Note: the PDK is modified. The flow below ran on IHP SG13G2 with a modified .lib file, in which the cells' delays, pin capacitances and power were randomly rescaled. The results are therefore not those of the original IHP SG13G2. The other PDK files (.lef, .gds, wire RC) are unchanged.

### config.mk
export PLATFORM = ihp-sg13g2
export DESIGN_NAME = stim_seq_ctrl
export DESIGN_NICKNAME = d
export VERILOG_FILES = /design/src/rtl/stim_seq_pkg.sv /design/src/rtl/stim_seq_ctrl_tick_counter.sv /design/src/rtl/stim_seq_ctrl.sv
export SDC_FILE = /design/constraint.sdc
export NUM_CORES = 1
export LEC_CHECK = 0
export ABC_AREA = 1
export BUFFER_PORTS_ARGS = -buffer_cell sg13g2_buf_2
export CAP_MARGIN = 20
export CORE_ASPECT_RATIO = 1.5
export CORE_MARGIN = 20
export CORE_UTILIZATION = 43
export DETAILED_ROUTE_END_ITERATION = 8
export GPL_TIMING_DRIVEN = 0
export LIB_FILES = /design/modified/sg13g2_stdcell_typ_1p20V_25C.lib
export PLACE_DENSITY_LB_ADDON = 0.3
export SYNTH_ARGS = -nofsm -noshare
export SYNTH_HDL_FRONTEND = slang
export SYNTH_SLANG_ARGS = --single-unit
### constraint.sdc
create_clock -name clk -period 1.7 [get_ports clk]
set_input_delay 0.34 -clock clk [delete_from_list [all_inputs] [get_ports clk]]
set_output_delay 0.34 -clock clk [all_outputs]
set_load 0.005 [all_outputs]
### src/rtl/stim_seq_pkg.sv
// Shared types and default widths for the stimulus sequence controller.
package stim_seq_pkg;

    localparam int STIM_SIZE_DEF = 8;
    localparam int CNT_W_DEF     = 16;
    localparam int SWEEP_W_DEF   = 8;

    typedef enum logic [1:0] {
        ST_IDLE,
        ST_OFFSET,
        ST_RUN,
        ST_DONE
    } state_t;

endpackage

### src/rtl/stim_seq_ctrl_tick_counter.sv
// Enable/clear up-counter; match flags the enabled cycle whose
// increment lands on the target value.
module tick_counter #(
    parameter int CNT_W = 16
) (
    input  logic             clk,
    input  logic             rst_n,
    input  logic             en,
    input  logic             clr,
    input  logic [CNT_W-1:0] target,
    output logic             match
);

    localparam logic [CNT_W-1:0] ONE = {{(CNT_W-1){1'b0}}, 1'b1};

    logic [CNT_W-1:0] cnt_q;
    logic [CNT_W-1:0] cnt_d;
    logic [CNT_W-1:0] cnt_inc;

    always_comb begin
        cnt_inc = cnt_q + ONE;
        match   = en && (cnt_inc == target);
        cnt_d   = cnt_q;
        if (clr) begin
            cnt_d = '0;
        end else if (en) begin
            cnt_d = cnt_inc;
        end
    end

    always_ff @(posedge clk or negedge rst_n) begin
        if (!rst_n) begin
            cnt_q <= '0;
        end else begin
            cnt_q <= cnt_d;
        end
    end

endmodule

### src/rtl/stim_seq_ctrl.sv
// Sequences a counting stimulus pattern with programmable offset,
// step period and sweep count; start/abort/pause control.
module stim_seq_ctrl
    import stim_seq_pkg::*;
#(
    parameter int STIM_SIZE = STIM_SIZE_DEF,
    parameter int CNT_W     = CNT_W_DEF,
    parameter int SWEEP_W   = SWEEP_W_DEF
) (
    input  logic                 clk,
    input  logic                 rst_n,
    input  logic                 start,
    input  logic                 abort,
    input  logic                 pause,
    input  logic [CNT_W-1:0]     cfg_offset,
    input  logic [CNT_W-1:0]     cfg_period,
    input  logic [SWEEP_W-1:0]   cfg_sweeps,
    output logic [STIM_SIZE-1:0] stim_pattern,
    output logic                 stim_valid,
    output logic [SWEEP_W-1:0]   sweep_idx,
    output logic                 busy,
    output logic                 done
);

    localparam logic [STIM_SIZE-1:0] PAT_ONE = {{(STIM_SIZE-1){1'b0}}, 1'b1};
    localparam logic [SWEEP_W-1:0]   SW_ONE  = {{(SWEEP_W-1){1'b0}}, 1'b1};
    localparam logic [CNT_W-1:0]     CNT_ONE = {{(CNT_W-1){1'b0}}, 1'b1};

    state_t               state_q,   state_d;
    logic [STIM_SIZE-1:0] pattern_q, pattern_d;
    logic [SWEEP_W-1:0]   sweep_q,   sweep_d;
    logic                 valid_q,   valid_d;
    logic [CNT_W-1:0]     offset_q,  offset_d;
    logic [CNT_W-1:0]     period_q,  period_d;
    logic [SWEEP_W-1:0]   sweeps_q,  sweeps_d;

    logic off_en, off_clr, off_match;
    logic per_en, per_clr, per_match;
    logic [SWEEP_W-1:0] sweep_inc;

    tick_counter #(.CNT_W(CNT_W)) u_off_cnt (
        .clk    (clk),
        .rst_n  (rst_n),
        .en     (off_en),
        .clr    (off_clr),
        .target (offset_q),
        .match  (off_match)
    );

    tick_counter #(.CNT_W(CNT_W)) u_per_cnt (
        .clk    (clk),
        .rst_n  (rst_n),
        .en     (per_en),
        .clr    (per_clr),
        .target (period_q),
        .match  (per_match)
    );

    always_comb begin
        state_d   = state_q;
        pattern_d = pattern_q;
        sweep_d   = sweep_q;
        valid_d   = 1'b0;
        offset_d  = offset_q;
        period_d  = period_q;
        sweeps_d  = sweeps_q;
        off_en    = 1'b0;
        off_clr   = 1'b0;
        per_en    = 1'b0;
        per_clr   = 1'b0;
        sweep_inc = sweep_q + SW_ONE;

        if (abort) begin
            // pattern and sweep index are left as they were for inspection
            state_d = ST_IDLE;
            off_clr = 1'b1;
            per_clr = 1'b1;
        end else begin
            unique case (state_q)
                ST_IDLE: begin
                    if (start) begin
                        offset_d  = cfg_offset;
                        period_d  = (cfg_period == '0) ? CNT_ONE : cfg_period;
                        sweeps_d  = cfg_sweeps;
                        pattern_d = '0;
                        sweep_d   = '0;
                        off_clr   = 1'b1;
                        per_clr   = 1'b1;
                        if (cfg_sweeps == '0) begin
                            state_d = ST_DONE;
                        end else if (cfg_offset == '0) begin
                            state_d = ST_RUN;
                        end else begin
                            state_d = ST_OFFSET;
                        end
                    end
                end
                ST_OFFSET: begin
                    if (!pause) begin
                        off_en = 1'b1;
                        if (off_match) begin
                            off_clr = 1'b1;
                            state_d = ST_RUN;
                        end
                    end
                end
                ST_RUN: begin
                    if (!pause) begin
                        per_en = 1'b1;
                        if (per_match) begin
                            per_clr   = 1'b1;
                            pattern_d = pattern_q + PAT_ONE;
                            valid_d   = 1'b1;
                            if (&pattern_q) begin
                                sweep_d = sweep_inc;
                                if (sweep_inc == sweeps_q) begin
                                    state_d = ST_DONE;
                                end
                            end
                        end
                    end
                end
                ST_DONE: begin
                    state_d = ST_IDLE;
                end
            endcase
        end
    end

    always_ff @(posedge clk or negedge rst_n) begin
        if (!rst_n) begin
            state_q   <= ST_IDLE;
            pattern_q <= '0;
            sweep_q   <= '0;
            valid_q   <= 1'b0;
            offset_q  <= '0;
            period_q  <= '0;
            sweeps_q  <= '0;
        end else begin
            state_q   <= state_d;
            pattern_q <= pattern_d;
            sweep_q   <= sweep_d;
            valid_q   <= valid_d;
            offset_q  <= offset_d;
            period_q  <= period_d;
            sweeps_q  <= sweeps_d;
        end
    end

    assign stim_pattern = pattern_q;
    assign stim_valid   = valid_q;
    assign sweep_idx    = sweep_q;
    assign busy         = (state_q == ST_OFFSET) || (state_q == ST_RUN);
    assign done         = (state_q == ST_DONE);

endmodule

### ihp-sg13g2_excerpts/config.mk
# Some lines of ihp-sg13g2/config.mk
# A value set with ?= is a default, which the design's own settings replace.
export DONT_USE_CELLS += \
sg13g2_lgcp_1 \
sg13g2_sighold \
sg13g2_slgcp_1 \
sg13g2_dfrbp_2
export MIN_ROUTING_LAYER    ?= Metal2
export MAX_ROUTING_LAYER    ?= Metal5
### ihp-sg13g2_excerpts/tech.lef
# Some lines of ihp-sg13g2/lef/sg13g2_tech.lef
LAYER Metal1
  TYPE ROUTING ;
  DIRECTION HORIZONTAL ;
  PITCH 0.42 ;
  WIDTH 0.16 ;
END Metal1
LAYER Metal2
  TYPE ROUTING ;
  DIRECTION VERTICAL ;
  PITCH 0.48 ;
  WIDTH 0.20 ;
END Metal2
LAYER Metal3
  TYPE ROUTING ;
  DIRECTION HORIZONTAL ;
  PITCH 0.42 ;
  WIDTH 0.20 ;
END Metal3
LAYER Metal4
  TYPE ROUTING ;
  DIRECTION VERTICAL ;
  PITCH 0.48 ;
  WIDTH 0.20 ;
END Metal4
LAYER Metal5
  TYPE ROUTING ;
  DIRECTION HORIZONTAL ;
  PITCH 0.42 ;
  WIDTH 0.20 ;
END Metal5
# Some lines of ihp-sg13g2/lef/sg13g2_stdcell.lef
SITE CoreSite
  CLASS CORE ;
  SIZE 0.48 BY 3.78 ;
END CoreSite
### ihp-sg13g2_excerpts/setRC.tcl
# Some lines of ihp-sg13g2/setRC.tcl
# kohm/um and pF/um, for estimates until the routed wires are extracted.
set_layer_rc -layer Metal2 -resistance 2.53519E-03 -capacitance 1.69121E-04
set_layer_rc -layer Metal3 -resistance 1.54329E-03 -capacitance 1.82832E-04
set_layer_rc -layer Metal4 -resistance 6.31424E-04 -capacitance 1.66454E-04
set_layer_rc -layer Metal5 -resistance 6.84051E-04 -capacitance 8.57431E-05
set_wire_rc -signal -resistance 2.07259E-03 -capacitance 1.73072E-04
set_wire_rc -clock -resistance 2.48603E-03 -capacitance 1.44812E-04
### ihp-sg13g2_excerpts/modified/cells.lib
/* modified .lib (not the original values) */
/* An excerpt, not the whole library; the values are the modified ones that the flow read. It holds,
   for a selection of cell families, the type with the most instances after synthesis of run 1. Some
   cells of the worst setup path after layout of run 1 are included. Delay tables are given for some
   arcs of that path, cut to the rows and columns near its slews and loads. The other tables are
   samples, cut to their first index points. Other cells, attributes and tables are omitted. */
/* /design/modified/sg13g2_stdcell_typ_1p20V_25C.lib (modified) */
library (sg13g2_stdcell_typ_1p20V_25C) {
  delay_model : table_lookup;
  capacitive_load_unit (1,pf);
  leakage_power_unit : "1pW";
  time_unit : "1ns";
  voltage_unit : "1V";
  input_threshold_pct_fall : 50;
  input_threshold_pct_rise : 50;
  nom_voltage : 1.2;
  output_threshold_pct_fall : 50;
  output_threshold_pct_rise : 50;
  slew_lower_threshold_pct_fall : 20;
  slew_lower_threshold_pct_rise : 20;
  slew_upper_threshold_pct_fall : 80;
  slew_upper_threshold_pct_rise : 80;
  power_lut_template (POWER_7x7ds1) {
    variable_1 : input_transition_time;
    variable_2 : total_output_net_capacitance;
  }
  lu_table_template (TIMING_DELAY_7x7ds1) {
    variable_1 : input_net_transition;
    variable_2 : total_output_net_capacitance;
  }
  power_lut_template (passive_POWER_7x1ds1) {
    variable_1 : input_transition_time;
  }
  cell (sg13g2_a21oi_1) {
    area : 9.072;
    cell_leakage_power : 109.898;
    pin (Y) {
      direction : "output";
      function : "!((A1*A2)+B1)";
      timing () {
        related_pin : "A1";
        timing_sense : negative_unate;
        timing_type : combinational;
        cell_rise (TIMING_DELAY_7x7ds1) {
          index_1 ("0.0186, 0.0966");
          index_2 ("0.001, 0.0234");
          values ( \
            "0.0417501, 0.159046", \
            "0.0646565, 0.187934" \
          );
        }
      }
    }
    pin (A1) {
      direction : "input";
      capacitance : 0.00434004;
    }
    pin (A2) {
      direction : "input";
      capacitance : 0.00439127;
    }
    pin (B1) {
      direction : "input";
      capacitance : 0.00414474;
    }
  }
  cell (sg13g2_and2_1) {
    area : 9.072;
    cell_leakage_power : 251.826;
    pin (X) {
      direction : "output";
      function : "(A*B)";
      timing () {
        related_pin : "A";
        timing_sense : positive_unate;
        timing_type : combinational;
        cell_rise (TIMING_DELAY_7x7ds1) {
          index_1 ("0.0186, 0.0966, 0.174");
          index_2 ("0.001, 0.0234");
          values ( \
            "0.0503861, 0.102662", \
            "0.0748503, 0.127866", \
            "0.0909044, 0.144548" \
          );
        }
      }
    }
    pin (A) {
      direction : "input";
      capacitance : 0.00284767;
    }
    pin (B) {
      direction : "input";
      capacitance : 0.00284045;
    }
  }
  cell (sg13g2_buf_1) {
    area : 7.2576;
    cell_leakage_power : 195.261;
    pin (X) {
      direction : "output";
      function : "A";
    }
    pin (A) {
      direction : "input";
      capacitance : 0.00305558;
    }
  }
  cell (sg13g2_buf_4) {
    area : 14.5152;
    pin (X) {
      direction : "output";
      function : "A";
      timing () {
        related_pin : "A";
        timing_sense : positive_unate;
        timing_type : combinational;
        cell_fall (TIMING_DELAY_7x7ds1) {
          index_1 ("0.0186, 0.0966");
          index_2 ("0.001, 0.0936");
          values ( \
            "0.0580735, 0.117781", \
            "0.0928559, 0.153501" \
          );
        }
      }
    }
    pin (A) {
      direction : "input";
      capacitance : 0.0049979;
    }
  }
  cell (sg13g2_dfrbpq_1) {
    area : 48.9888;
    cell_leakage_power : 643.25;
    pin (Q) {
      direction : "output";
      function : "IQ";
    }
    pin (CLK) {
      direction : "input";
      capacitance : 0.00407143;
      internal_power () {
        rise_power (passive_POWER_7x1ds1) {
          index_1 ("0.0186, 0.0966, 0.174");
          values ( \
            "0.0107154, 0.0103407, 0.0103663" \
          );
        }
      }
    }
    pin (D) {
      direction : "input";
      capacitance : 0.00208684;
    }
    pin (RESET_B) {
      direction : "input";
      capacitance : 0.00747739;
    }
    ff (IQ,IQN) {
      clear : "RESET_B'";
      clocked_on : "CLK";
      next_state : "D";
    }
  }
  cell (sg13g2_dfrbpq_2) {
    area : 50.8032;
    pin (Q) {
      direction : "output";
      function : "IQ";
      timing () {
        related_pin : "CLK";
        timing_sense : non_unate;
        timing_type : rising_edge;
        cell_rise (TIMING_DELAY_7x7ds1) {
          index_1 ("0.0186, 0.0966");
          index_2 ("0.001, 0.0468, 0.078");
          values ( \
            "0.155755, 0.222498, 0.263008", \
            "0.190676, 0.25741, 0.297889" \
          );
        }
      }
    }
    pin (CLK) {
      direction : "input";
      capacitance : 0.00408522;
    }
    pin (D) {
      direction : "input";
      capacitance : 0.00209222;
    }
    pin (RESET_B) {
      direction : "input";
      capacitance : 0.00754216;
    }
    ff (IQ,IQN) {
      clear : "RESET_B'";
      clocked_on : "CLK";
      next_state : "D";
    }
  }
  cell (sg13g2_inv_1) {
    area : 5.4432;
    cell_leakage_power : 85.0543;
    pin (Y) {
      direction : "output";
      function : "!(A)";
    }
    pin (A) {
      direction : "input";
      capacitance : 0.0029248;
    }
  }
  cell (sg13g2_inv_8) {
    area : 18.144;
    pin (Y) {
      direction : "output";
      function : "!(A)";
      timing () {
        related_pin : "A";
        timing_sense : negative_unate;
        timing_type : combinational;
        cell_rise (TIMING_DELAY_7x7ds1) {
          index_1 ("0.0186, 0.0966");
          index_2 ("0.001, 0.1872, 0.312");
          values ( \
            "0.0137186, 0.0710874, 0.107587", \
            "0.0252417, 0.106693, 0.144669" \
          );
        }
      }
    }
    pin (A) {
      direction : "input";
      capacitance : 0.0228997;
    }
  }
  cell (sg13g2_mux2_1) {
    area : 18.144;
    cell_leakage_power : 431.093;
    pin (X) {
      direction : "output";
      function : "(!S*A0)+(S*A1)";
      timing () {
        related_pin : "A0";
        timing_sense : positive_unate;
        timing_type : combinational;
        cell_rise (TIMING_DELAY_7x7ds1) {
          index_1 ("0.0186, 0.0966, 0.174");
          index_2 ("0.001, 0.0234");
          values ( \
            "0.0902045, 0.170837", \
            "0.130753, 0.211765", \
            "0.158346, 0.240378" \
          );
        }
      }
      internal_power () {
        related_pin : "S";
        rise_power (POWER_7x7ds1) {
          index_1 ("0.0186, 0.0966");
          index_2 ("0.001, 0.0234, 0.039");
          values ( \
            "0.0107106, 0.0111597, 0.0111921", \
            "0.0106028, 0.0110291, 0.0110981" \
          );
        }
      }
    }
    pin (A0) {
      direction : "input";
      capacitance : 0.00397619;
    }
    pin (A1) {
      direction : "input";
      capacitance : 0.00412499;
    }
    pin (S) {
      direction : "input";
      capacitance : 0.00722194;
    }
  }
  cell (sg13g2_nand2_1) {
    area : 7.2576;
    cell_leakage_power : 145.43;
    pin (Y) {
      direction : "output";
      function : "!(A*B)";
      internal_power () {
        related_pin : "B";
        rise_power (POWER_7x7ds1) {
          index_1 ("0.0186, 0.0966");
          index_2 ("0.001, 0.0234, 0.039");
          values ( \
            "0.00247441, 0.00266157, 0.00263026", \
            "0.0022809, 0.00248889, 0.00249548" \
          );
        }
      }
    }
    pin (A) {
      direction : "input";
      capacitance : 0.00300137;
    }
    pin (B) {
      direction : "input";
      capacitance : 0.00309724;
    }
  }
  cell (sg13g2_nand3_1) {
    area : 9.072;
    pin (Y) {
      direction : "output";
      function : "!(A*B*C)";
      timing () {
        related_pin : "A";
        timing_sense : negative_unate;
        timing_type : combinational;
        cell_fall (TIMING_DELAY_7x7ds1) {
          index_1 ("0.0186, 0.0966, 0.174");
          index_2 ("0.001, 0.0234");
          values ( \
            "0.0382188, 0.156811", \
            "0.0603959, 0.18886", \
            "0.0745009, 0.219526" \
          );
        }
      }
    }
    pin (A) {
      direction : "input";
      capacitance : 0.00299496;
    }
    pin (B) {
      direction : "input";
      capacitance : 0.00312987;
    }
    pin (C) {
      direction : "input";
      capacitance : 0.00309834;
    }
  }
  cell (sg13g2_nor2_1) {
    area : 7.2576;
    cell_leakage_power : 82.9235;
    pin (Y) {
      direction : "output";
      function : "!(A+B)";
    }
    pin (A) {
      direction : "input";
      capacitance : 0.00416573;
    }
    pin (B) {
      direction : "input";
      capacitance : 0.00399911;
    }
  }
  cell (sg13g2_nor2_2) {
    area : 10.8864;
    pin (Y) {
      direction : "output";
      function : "!(A+B)";
      timing () {
        related_pin : "B";
        timing_sense : negative_unate;
        timing_type : combinational;
        cell_rise (TIMING_DELAY_7x7ds1) {
          index_1 ("0.0186, 0.0966, 0.174");
          index_2 ("0.001, 0.0234, 0.039");
          values ( \
            "0.0260912, 0.0834264, 0.121779", \
            "0.0433313, 0.111923, 0.151137", \
            "0.0522026, 0.135755, 0.178437" \
          );
        }
      }
    }
    pin (A) {
      direction : "input";
      capacitance : 0.00795055;
    }
    pin (B) {
      direction : "input";
      capacitance : 0.00767792;
    }
  }
  cell (sg13g2_o21ai_1) {
    area : 9.072;
    cell_leakage_power : 130.439;
    pin (Y) {
      direction : "output";
      function : "!((A1+A2)*B1)";
      timing () {
        related_pin : "A1";
        timing_sense : negative_unate;
        timing_type : combinational;
        cell_rise (TIMING_DELAY_7x7ds1) {
          index_1 ("0.0186, 0.0966, 0.174");
          index_2 ("0.001, 0.0234");
          values ( \
            "0.0868939, 0.290715", \
            "0.123953, 0.332842", \
            "0.148049, 0.368895" \
          );
        }
      }
    }
    pin (A1) {
      direction : "input";
      capacitance : 0.00384357;
    }
    pin (A2) {
      direction : "input";
      capacitance : 0.00380828;
    }
    pin (B1) {
      direction : "input";
      capacitance : 0.00365898;
    }
  }
  cell (sg13g2_or3_1) {
    area : 12.7008;
    cell_leakage_power : 178.008;
    pin (X) {
      direction : "output";
      function : "(A+B+C)";
      timing () {
        related_pin : "A";
        timing_sense : positive_unate;
        timing_type : combinational;
        cell_rise (TIMING_DELAY_7x7ds1) {
          index_1 ("0.0186, 0.0966");
          index_2 ("0.001, 0.0234, 0.039");
          values ( \
            "0.0484173, 0.0991478, 0.13193", \
            "0.0790815, 0.130108, 0.16286" \
          );
        }
      }
    }
    pin (A) {
      direction : "input";
      capacitance : 0.00262017;
    }
    pin (B) {
      direction : "input";
      capacitance : 0.00255291;
    }
    pin (C) {
      direction : "input";
      capacitance : 0.00242711;
    }
  }
  cell (sg13g2_xor2_1) {
    area : 14.5152;
    cell_leakage_power : 206.995;
    pin (X) {
      direction : "output";
      function : "(A^B)";
      timing () {
        related_pin : "A";
        timing_sense : non_unate;
        timing_type : combinational;
        cell_rise (TIMING_DELAY_7x7ds1) {
          index_1 ("0.0186, 0.0966, 0.174");
          index_2 ("0.001, 0.0234");
          values ( \
            "0.062837, 0.204014", \
            "0.0934534, 0.239431", \
            "0.11219, 0.269244" \
          );
        }
      }
    }
    pin (A) {
      direction : "input";
      capacitance : 0.00718159;
    }
    pin (B) {
      direction : "input";
      capacitance : 0.00641951;
    }
  }
}
The following results are with the modified .lib, not the original.
# Word level (Yosys, flattened, before mapping)
# Cells that the tools add are included.
# word_totals
latchBits	0
mem_bits_ro	0
ff_bits	91
in_bits	45
elab_cells	86
ramBits	0
n_memories	0
output_inout_bits	19
# classes
n_addsub	4
n_bitwise	1
div	0
n_eq_ne	17
reduce_logical	15
n_lt_le_gt_ge	0
multipliers	0
n_mux	40
shift	0
# op_table
op	n
16-bit two-way mux	5
8-bit two-way mux	6
16-bit by 1-bit adder with 16-bit output, second input constant	2
16-bit == test	2
16-bit logical NOT	2
8-bit case mux with 2 select lines	2
3-bit inequality test, second input constant	7
2-bit two-way mux	10
8-bit by 1-bit adder with 8-bit output, second input constant	2
1-bit two-way mux	14
8-bit == test	1
8-bit logical NOT	1
2-bit inequality test, second input constant	4
2-bit case mux with 4 select lines	1
8-bit AND reduction	1
7-bit AND reduction	1
6-bit AND reduction	1
2-bit nonzero test	3
5-bit AND reduction	1
2-bit == test, second input constant	2
1-bit case mux with 2 select lines	2
3-bit AND reduction	1
2-bit by 1-bit == test with 1-bit output, second input constant	1
1-bit logical AND	2
other kinds (3)	3

# Longest topological paths before layout
# Gate-level depths: netlist of run 1.
# depth
word_depth	9
depth_mapped	23
ltp_nobuf	23

# Hierarchy
# Synthesis of run 1 repeated with hierarchy kept, for this count alone.
# unflattened
hier_cells	648
hier_area_um2	9425.8
# modules_own_cells
module	cells_per_inst	n_inst	area_per_inst_um2	seq_area_each_um2
stim_seq_ctrl	290	1	5209.1	2890.3
tick_counter	179	2	2108.3	783.8

# Worst setup path before layout of run 1
# OpenSTA, ideal clock, no wires.
# synth_path
path_kind	register to register
from	register u_per_cnt.cnt_q[1]
to	register sweep_q[3] (netlist: sweep_idx[3])
setup_time_ps	108
t_arrival_ps	1620
required_time_ps	1592
setup_slack_ps	-28
period_less_slack_ps	1728
path_stages_with_launch	21
path_cell_list	dfrbpq_1 -> nand2_2 -> nor2_2 -> nand4_1 -> nor2_2 -> nand4_1 -> buf_2 -> nor2_2 -> nand3_1 -> buf_4 -> nor2_2 -> nand2_2 -> nand2_1 -> xnor2_1 -> nand3_1 -> nand2_2 -> nand4_1 -> buf_4 -> inv_8 -> nand2_2 -> nand2_1
# synth_between
elab_chain_cells	5
# synth_rtl
element	line	source
start: declaration	stim_seq_ctrl_tick_counter.sv:16	logic [CNT_W-1:0] cnt_q;
start signal: assignment	stim_seq_ctrl_tick_counter.sv:35	cnt_q <= cnt_d;
16-bit by 1-bit adder with 16-bit output	stim_seq_ctrl_tick_counter.sv:21	cnt_inc = cnt_q + ONE;
16-bit == test	stim_seq_ctrl_tick_counter.sv:22	match = en && (cnt_inc == target);
1-bit logical AND	stim_seq_ctrl_tick_counter.sv:22	
2-bit inequality test (no source line)	n/a	
6-bit AND reduction (no source line)	n/a	
end signal: assignment	stim_seq_ctrl.sv:142	sweep_q <= sweep_d;
end: declaration	stim_seq_ctrl.sv:31	logic [SWEEP_W-1:0] sweep_q, sweep_d;
# No other way between the ends.
# A chain may end at the register's enable or synchronous reset.

# Worst setup path after layout of run 1
# layout_path
from	register u_per_cnt.cnt_q[0]
to	register pattern_q[1] (netlist: stim_pattern[1])
# layout_between
elab_chain_cells	5
# layout_rtl
element	line	source
16-bit by 1-bit adder with 16-bit output	stim_seq_ctrl_tick_counter.sv:21	
16-bit == test	stim_seq_ctrl_tick_counter.sv:22	
1-bit logical AND	stim_seq_ctrl_tick_counter.sv:22	
2-bit inequality test (no source line)	n/a	
5-bit AND reduction (no source line)	n/a	
end signal: assignment	stim_seq_ctrl.sv:141	pattern_q <= pattern_d;
end: declaration	stim_seq_ctrl.sv:30	logic [STIM_SIZE-1:0] pattern_q, pattern_d;
# No other way between the ends.

# Use of the excerpt's cells after synthesis of run 1
# synth_cells_by_type
lib_cell	n	area_um2
nand2_1	194	1408.0
dfrbpq_1	91	4458.0
inv_1	74	402.8
nand3_1	69	626.0
nor2_1	37	268.5
a21oi_1	33	299.4
mux2_1	24	435.5
o21ai_1	20	181.4
buf_1	13	94.3
xor2_1	10	145.2
buf_4	5	72.6
nor2_2	5	54.4
and2_1	3	27.2
inv_8	1	18.1
or3_1	1	12.7
other types (14)	110	1137.6
total	690	9641.7

# Cell delays on the worst setup path of the routed design of run 1
# Loads are pin plus wire capacitance. Wire resistance can move a delay away from a plain table lookup.
# layout_path_start
path_kind	register to register
launch_clk_at_ns	0.3202
# layout_path_arcs
lib_cell	arc	edge_in_out	input_wire_delay_ns	input_slew_ns	fanout	output_load_pF	arc_delay_ns
dfrbpq_2	CLK to Q	rise to rise	0.0000	0.0304	3	0.0215	0.1908
nand2_2	B to Y	rise to fall	0.0003	0.0518	2	0.0122	0.0604
nor2_2	B to Y	fall to rise	0.0001	0.0441	2	0.0087	0.0527
nand4_1	A to Y	rise to fall	0.0000	0.0468	1	0.0064	0.0962
buf_2	A to X	fall to fall	0.0001	0.0942	2	0.0163	0.1088
nor2_2	B to Y	fall to rise	0.0004	0.0360	2	0.0081	0.0488
nand4_1	A to Y	rise to fall	0.0000	0.0441	1	0.0046	0.0828
buf_2	A to X	fall to fall	0.0000	0.0813	2	0.0140	0.1003
nor2_2	B to Y	fall to rise	0.0001	0.0326	4	0.0162	0.0692
nand3_1	A to Y	rise to fall	0.0002	0.0698	1	0.0056	0.0784
buf_4	A to X	fall to fall	0.0000	0.0656	4	0.0239	0.0939
nor2_2	B to Y	fall to rise	0.0001	0.0309	3	0.0191	0.0765
nand2_2	A to Y	rise to fall	0.0002	0.0803	4	0.0243	0.0903
nand2_2	A to Y	fall to rise	0.0001	0.0782	2	0.0083	0.0419
nand3_1	B to Y	rise to fall	0.0000	0.0326	1	0.0056	0.0751
nand2_1	A to Y	fall to rise	0.0001	0.0642	1	0.0042	0.0399
nand3_1	A to Y	rise to fall	0.0000	0.0333	1	0.0057	0.0678
buf_4	A to X	fall to fall	0.0000	0.0646	3	0.0216	0.0918
nand2_2	A to Y	fall to rise	0.0007	0.0295	3	0.0117	0.0341
nand3_1	A to Y	rise to fall	0.0000	0.0454	1	0.0065	0.0756
buf_4	A to X	fall to fall	0.0000	0.0690	2	0.0282	0.0981
buf_8	A to X	fall to fall	0.0002	0.0338	8	0.0590	0.0840
inv_8	A to Y	fall to rise	0.0005	0.0341	4	0.0201	0.0223
nand3_1	A to Y	rise to fall	0.0003	0.0170	1	0.0049	0.0584
nand2_1	A to Y	fall to rise	0.0000	0.0583	1	0.0053	0.0416
# layout_capture
t_arrival_ns	2.2037
required_time_ns	1.9138
setup_slack_ns	-0.2898

The following results are with the modified .lib, not the original.
==> qor.csv, run 1 <==
metric;value;unit
netlist.area_leader.share;46.2;%
grt_use_total;7.96;%
finalSetupTns;-10.58;ns
worstPathArrival;2.20;ns
crit_required;1.91;ns
syn_inst;690;
worstSetupEndpointType;register;
cts_tree;built;
intPower;5.81;mW
period_needed;1.99;ns
power_frac_comb;21.9;%
grt_max_degree;17;
mostFrequentLayoutCells;nand2_1 (166), dfrbpq_1 (84), inv_1 (80);
rsz0062_at_grt;yes;
crit_chain;nand2_2, nor2_2, nand4_1, buf_2, nor2_2, nand4_1, buf_2, nor2_2, nand3_1, buf_4, nor2_2, nand2_2, nand2_2, nand3_1, nand2_1, nand3_1, buf_4, nand2_2, nand3_1, buf_4, buf_8, inv_8, nand3_1, nand2_1;
port_buffers;63;
p_sw_share;25.1;%
clkTransAtPathRegs;0.03;ns
max_stage_delay;0.19;ns
cts_made_buffers;17;
ant_nets;0;
cts_root_buffer;buf_8;
clk_latency;0.32;ns
wl_per_cell;24.7;um
drive_gt1_share;23.0;%
synth_top_area_cell;dfrbpq_1;
wirelength;21.2;mm
chipWidth;162;um
start_util;44.5;%
diodes;0;
nWellTaps;0;
peakVddDrop;13.1;mV
crit_fanout;8;
synth_area_leaders;dfrbpq_1 (46%), nand2_1 (15%), nand3_1 (6.5%);
coreArea;21700;um2
worst_path_max_delay_cell;dfrbpq_2;
ys_seq_elements;91;
vias_per_cell;5.97;
drtIter0Drc;284;
p_total;7.77;mW
rrSetupSlack;-0.29;ns
synth_cell_types;29;
critPathKind;register to register;
synth_area;9640;um2
violations;max-fanout violations, negative setup slack;
grt_pass1_wl;32.9;mm
dieHeight;223;um
min_path_cells;3;
hold_end;period_q[14]$_DFFE_PN0P_;
rows;47;
nets;892;
hp-start;cfg_period[14];
fmax;503;MHz
syn_nets;735;
powerDensity;638;nW/um2
r2r-start;u_per_cnt.cnt_q[0]$_DFFE_PN0P_;
drv_fanout;1;
slew_violations;0;
fin_worst_skew;0.0141;ns
dieArea;36200;um2
area_delta_synth_final;26.3;%
grt_overflow;0;
tightest_slew;0.323;ns
ios;64;
first_pass_iters;5;
post-route-period-util;117;%
p_leak;1120;nW
power_switching;1.95;mW
setup.worst_path.start_class;register;
fillers;1208;
synth.avg_cell_area;14.0;um2
antenna_found_initial;0;
layout_commonest_cell;nand2_1;
cpMostUsedCell;nand3_1;
ys_seq_area_share;46.2;%
dp_hpwl;15.7;mm
finalHoldViolations;0;
r2r-end;stim_pattern[1]$_DFFE_PN0P_;
worst_slack;-0.290;ns
drc;0;
status;finished with violations;
setup_viol;50;
ys_warn_count;1;
vias;5134;
drv_cap;0;
grt_pass1_vias;5058;
clkPwrFrac;30.0;%
h-tree-depth;4;
clk_path_buf_depth;2;
clock_sinks;91;
reg2reg_depth;24;
relSlewSlack;87.1;%
sequentialPowerShare;48.1;%
min_path_type;input port to register;
gp_congestion;0.517;
==> power groups by stage <==
stage	clock network (mW)	logic, mW	registers [mW]
finish	2.33	1.70	3.73
global route	2.44	1.84	3.78
CTS	2.36	1.60	3.74
detailed placement	0	1.42	3.76
global placement	0	1.34	3.75
floorplan	0	1.08	3.68
==> kinds of logic (layout without fill, tap and decap cells) <==
family	Yosys count	in the layout	synth area share, %
AO/OA/AOI/OAI	54	54	5.12
buffers and inverters	97	267	6.47
multiplexers	24	24	4.52
flip-flops	91	91	46.2
AND/OR/NAND/NOR	405	405	34.8
XOR/XNOR	19	19	2.86
==> how the worst max path moves through the flow <==
stage | depth (start not counted) | endpoint | from
after CTS | 24 | stim_pattern[1]$_DFFE_PN0P_ | u_per_cnt.cnt_q[1]$_DFFE_PN0P_
after floorplan | 22 | sweep_idx[3]$_DFFE_PN0P_ | u_per_cnt.cnt_q[0]$_DFFE_PN0P_
final | 24 | stim_pattern[1]$_DFFE_PN0P_ | u_per_cnt.cnt_q[0]$_DFFE_PN0P_
after global routing | 23 | sweep_idx[3]$_DFFE_PN0P_ | u_per_cnt.cnt_q[0]$_DFFE_PN0P_
after global placement | 22 | sweep_idx[2]$_DFFE_PN0P_ | pause
after detailed placement | 22 | u_per_cnt.cnt_q[7]$_DFFE_PN0P_ | abort
==> Yosys cell counts (all sizes together) <==
library cell	instances
a21o	1
a21oi	33
and2	3
and3	1
buf	20
dfrbpq	91
inv	77
mux2	24
nand2	206
nand2b	36
nand3	69
nand3b	6
nand4	13
nor2	42
nor2b	13
nor3	5
nor4	9
o21ai	20
or2	1
or3	1
xnor2	9
xor2	10
==> area by class of cell <==
type                            instances  area, um2  share of cell area [%]
Clock inverter                         10       54.4                   0.447
Timing Repair Buffer                  139       1370                    11.3
Buffer                                 19        183                    1.50
Multi-Input combinational cell        502       4820                    39.6
Clock buffer                           22        795                    6.53
Inverter                               77        481                    3.95
Sequential cell                        91       4470                    36.7
==> repair_timing <==
action                                 CTS  global route
setup endpoints to repair               51            51
setup buffers                           33            14
endpoints found under the hold margin    0             0
gates resized for setup                 75            28
pin swaps                               16            24
hold buffers                             0             0
==> state kept, by name (all words and copies together) (netlist names) <==
register	count
u_off_cnt.cnt_q	16
period_q	16
offset_q	16
u_per_cnt.cnt_q	16
stim_pattern	8
state_q	2
sweeps_q	8
sweep_idx	8
stim_valid	1
==> per-stage QoR <==
stage / instances / utilization (%) / cell area (um2) / worst slack [ns] / hold WS, ns
after global routing: 860 / 56.2 / 12200 / -0.426 / 0.175
after global placement: 753 / 47.2 / 10200 / -0.471 / 0.269
after floorplan: 690 / - / 9650 / -0.00433 / 0.259
final: 860 / 56.2 / 12200 / -0.290 / 0.198
after detailed placement: 786 / 48.3 / 10500 / -0.693 / 0.275
after CTS: 848 / 55.1 / 11900 / -0.255 / 0.174
==> layer usage <==
layer	global-route usage, %	vias to the layer above	wire (um)
Metal1	-	2624	-
Metal2	22.0	2325	12000
Metal5	0	-	5
Metal4	0.111	2	1120
Metal3	11.0	183	8120
==> worst max-delay path, delay by kind of cell, from the launching register on <==
| family | cells | cell delay, ns |
|---|---|---|
| flops | 1 | 0.19 |
| simple gates | 17 | 1.10 |
| buf+inv | 7 | 0.59 |
(Power assumes the default switching activity.)
==> run 2: changes to the inputs <==
--- a/config.mk
+++ b/config.mk
@@ -5,9 +5,10 @@
 export SDC_FILE = /design/constraint.sdc
 export NUM_CORES = 1
 export LEC_CHECK = 0
-export ABC_AREA = 1
 export BUFFER_PORTS_ARGS = -buffer_cell sg13g2_buf_2
 export CAP_MARGIN = 20
+export CELL_PAD_IN_SITES_DETAIL_PLACEMENT = 0
+export CELL_PAD_IN_SITES_GLOBAL_PLACEMENT = 1
 export CORE_ASPECT_RATIO = 1.5
 export CORE_MARGIN = 20
 export CORE_UTILIZATION = 43
The following results are with the modified .lib, not the original.
==> run 2 against run 1 <==
  * The flow finishes with violations (max-fanout violations)
  * Utilization decreased by 1.8 points
  * Register-to-register slack improved by 0.30 ns
  * Global-route usage decreased by 0.13 points
  * Cell area increased by 0.85%
  * Clock skew decreased by 0.0023 ns
  * Largest cell class unchanged
  * Highest routed layer is now Metal4
==> qor.csv, run 2 <==
metric;value;unit;change
dp_hpwl;16.9;mm;+7.5%
ys_warn_count;1;;unchanged
first_pass_iters;4;;-1
syn_nets;645;;-12%
post-route-period-util;99.5;%;-18 points
status;finished with violations;;
worstPathArrival;1.90;ns;-0.30 ns
holdWs;0.205;ns;+0.00733 ns
clock_sinks;91;;unchanged
grt_max_degree;17;;unchanged
register_area;4480;um2;+0.16%
p_total;8.53;mW;+9.8%
drive_gt1_share;21.1;%;-1.9 points
drv_fanout;1;;unchanged
r2r-start;u_per_cnt.cnt_q[5]$_DFFE_PN0P_;;
r2r-end;stim_pattern[0]$_DFFE_PN0P_;;
rrSetupSlack;0.009;ns;+0.30 ns
grt_pass1_wl;32.7;mm;-0.57%
crit_fanout;8;;unchanged
period_needed;1.69;ns;-0.299 ns
synthTopCellsByCount;dfrbpq_1 (91), nor2_1 (52), mux2_1 (48), nand3_1 (38), xor2_1 (35);;
ant_nets;0;;unchanged
startpoint;u_per_cnt.cnt_q[5]$_DFFE_PN0P_;;
violations;max-fanout violations;;
p_leak;1210;nW;+8.0%
vias;4830;;-5.9%
powerDensity;695;nW/um2;+8.9%
drv_cap;0;;unchanged
nets;794;;-11%
tightest_slew;0.376;ns;+0.0528 ns
peakVddDrop;16.6;mV;+27%
chipWidth;165;um;+1.6%
place_area;10900;um2;+4.1%
critPathKind;register to register;;
finalHoldViolations;0;;unchanged
dieHeight;227;um;+1.8%
synth_area_leaders;dfrbpq_1 (44%), mux2_1 (8.7%), xor2_1 (5.0%);;
gp_congestion;0.531;;+2.6%
reg2reg_depth;14;;-42%
wirelength;21.7;mm;+2.3%
antenna_found_initial;0;;unchanged
drc;0;;unchanged
grt_use_total;7.84;%;-0.13 points
vias_per_cell;6.42;;+7.6%
synth.avg_cell_area;16.8;um2;+20%
rows;48;;+2.1%
clk_path_buf_depth;2;;unchanged
rsz0062_at_grt;yes;;
synth_area;10100;um2;+4.3%
syn_inst;600;;-13%
setup_viol;0;;-100%
ys_seq_area_share;44.3;%;-1.9 points
synth.most_common_cell;dfrbpq_1;;
clkTransAtPathRegs;0.03;ns;about the same
synth_top_area_cell;dfrbpq_1;;
h-tree-depth;4;;unchanged
wl_metal4;844;um;-24%
slew_violations;0;;unchanged
diodes;0;;unchanged
ios;64;;unchanged
synth_ff_type;dfrbpq_1;;
nWellTaps;0;;unchanged
dieArea;37500;um2;+3.4%
multiInputGateArea;5130;um2;+6.4%
start_util;44.6;%;+0.089 points
area_delta_synth_final;22.1;%;
clk_latency;0.32;ns;about the same
min_path_type;input port to register;;
finalSetupTns;0;ns;+10.58 ns
coreArea;22600;um2;+4.1%
fin_worst_skew;0.0119;ns;-0.00229 ns
port_buffers;63;;unchanged
fin_util;54.4;%;-1.8 points
layout_commonest_cell;buf_2;;
fillers;1255;;+3.9%
relSlewSlack;85.0;%;-2.1 points
synth_cell_types;33;;+14%
cts_tree;built;;
netlist.area_leader.share;44.3;%;-1.9 points
fmax;591;MHz;+18%
crit_end;stim_pattern[0]$_DFFE_PN0P_;;
cts_root_buffer;buf_8;;
crit_required;1.91;ns;about the same
cts_made_buffers;17;;unchanged
worstSetupEndpointType;register;;
drtIter0Drc;250;;-12%
final_area;12300;um2;+0.85%
grt_pass1_vias;4763;;-5.8%
mostFrequentLayoutCells;buf_2 (84), dfrbpq_1 (80), buf_1 (60);;
wl_per_cell;28.9;um;+17%
metal3WireLength;9.01;mm;+11%
setup.worst_path.start_class;register;;
ys_seq_elements;91;;unchanged
metal2_length;11.9;mm;-1.1%
grt_overflow;0;;unchanged
run 2: critical path: stages (launching register included):
cell      delay [ns]
dfrbpq_2        0.19
buf_8           0.08
and4_1          0.12
nand3_1         0.08
buf_4           0.09
buf_8           0.08
o21ai_1         0.12
nand4_1         0.18
buf_1           0.10
a21o_1          0.11
nor4_2          0.13
buf_2           0.14
buf_1           0.08
nor2_1          0.03
a21oi_1         0.06
run 2: metal layers:
| metal | GRT usage (%) | share of wire (%) | vias to the layer above |
|---|---|---|---|
| Metal5 | 0 | 0 | - |
| Metal4 | 0.0834 | 3.9 | 0 |
| Metal1 | - | - | 2474 |
| Metal3 | 11.4 | 41 | 147 |
| Metal2 | 20.8 | 55 | 2209 |
run 2: per-stage QoR:
| stage | instances | setup WS (ns) |
|---|---|---|
| floorplan | 600 | 0.133 |
| global route | 752 | -0.107 |
| detailed placement | 698 | -0.548 |
| finish | 752 | 0.00881 |
| global placement | 663 | -0.277 |
| CTS | 741 | -0.0459 |
run 2: layout make-up:
| cell class | instances | share of cell area, % |
|---|---|---|
| inverter | 17 | 0.754 |
| clock buffer | 22 | 6.47 |
| multi-input combinational | 455 | 41.8 |
| sequential | 91 | 36.5 |
| buffer | 30 | 3.34 |
| timing repair buffer | 137 | 11.2 |
run 2: worst min path at each step:
stage	from	endpoint	slack, ns	cells after the start
global placement	period_q[0]$_DFFE_PN0P_	period_q[0]$_DFFE_PN0P_	0.29	2
CTS	cfg_sweeps[0]	sweeps_q[0]$_DFFE_PN0P_	0.17	3
finish	cfg_offset[14]	offset_q[14]$_DFFE_PN0P_	0.20	3
detailed placement	period_q[0]$_DFFE_PN0P_	period_q[0]$_DFFE_PN0P_	0.30	2
floorplan	stim_pattern[7]$_DFFE_PN0P_	stim_pattern[7]$_DFFE_PN0P_	0.27	2
global route	cfg_period[14]	period_q[14]$_DFFE_PN0P_	0.18	2
run 2: cells by family after synthesis:
kind of cell / Yosys count / share of synthesized area (%)
simple gates: 276 / 25.7
buf+inv: 54 / 5.45
xor+xnor: 66 / 9.52
compound gates: 65 / 6.38
flops: 91 / 44.3
mux: 48 / 8.66
run 2: power by group:
group	total, mW	internal, mW	switching (mW)
clock network	2.30	1.42	0.878
logic	2.29	1.20	1.09
registers	3.94	3.56	0.385
total	8.53	6.17	2.35
run 2: what timing repair did:
| action | in CTS | in global routing |
|---|---|---|
| setup endpoints to repair | 75 | 75 |
| gates resized for setup | 51 | 30 |
| hold buffers | 0 | 0 |
| setup buffers | 25 | 16 |
| pin swaps | 34 | 20 |
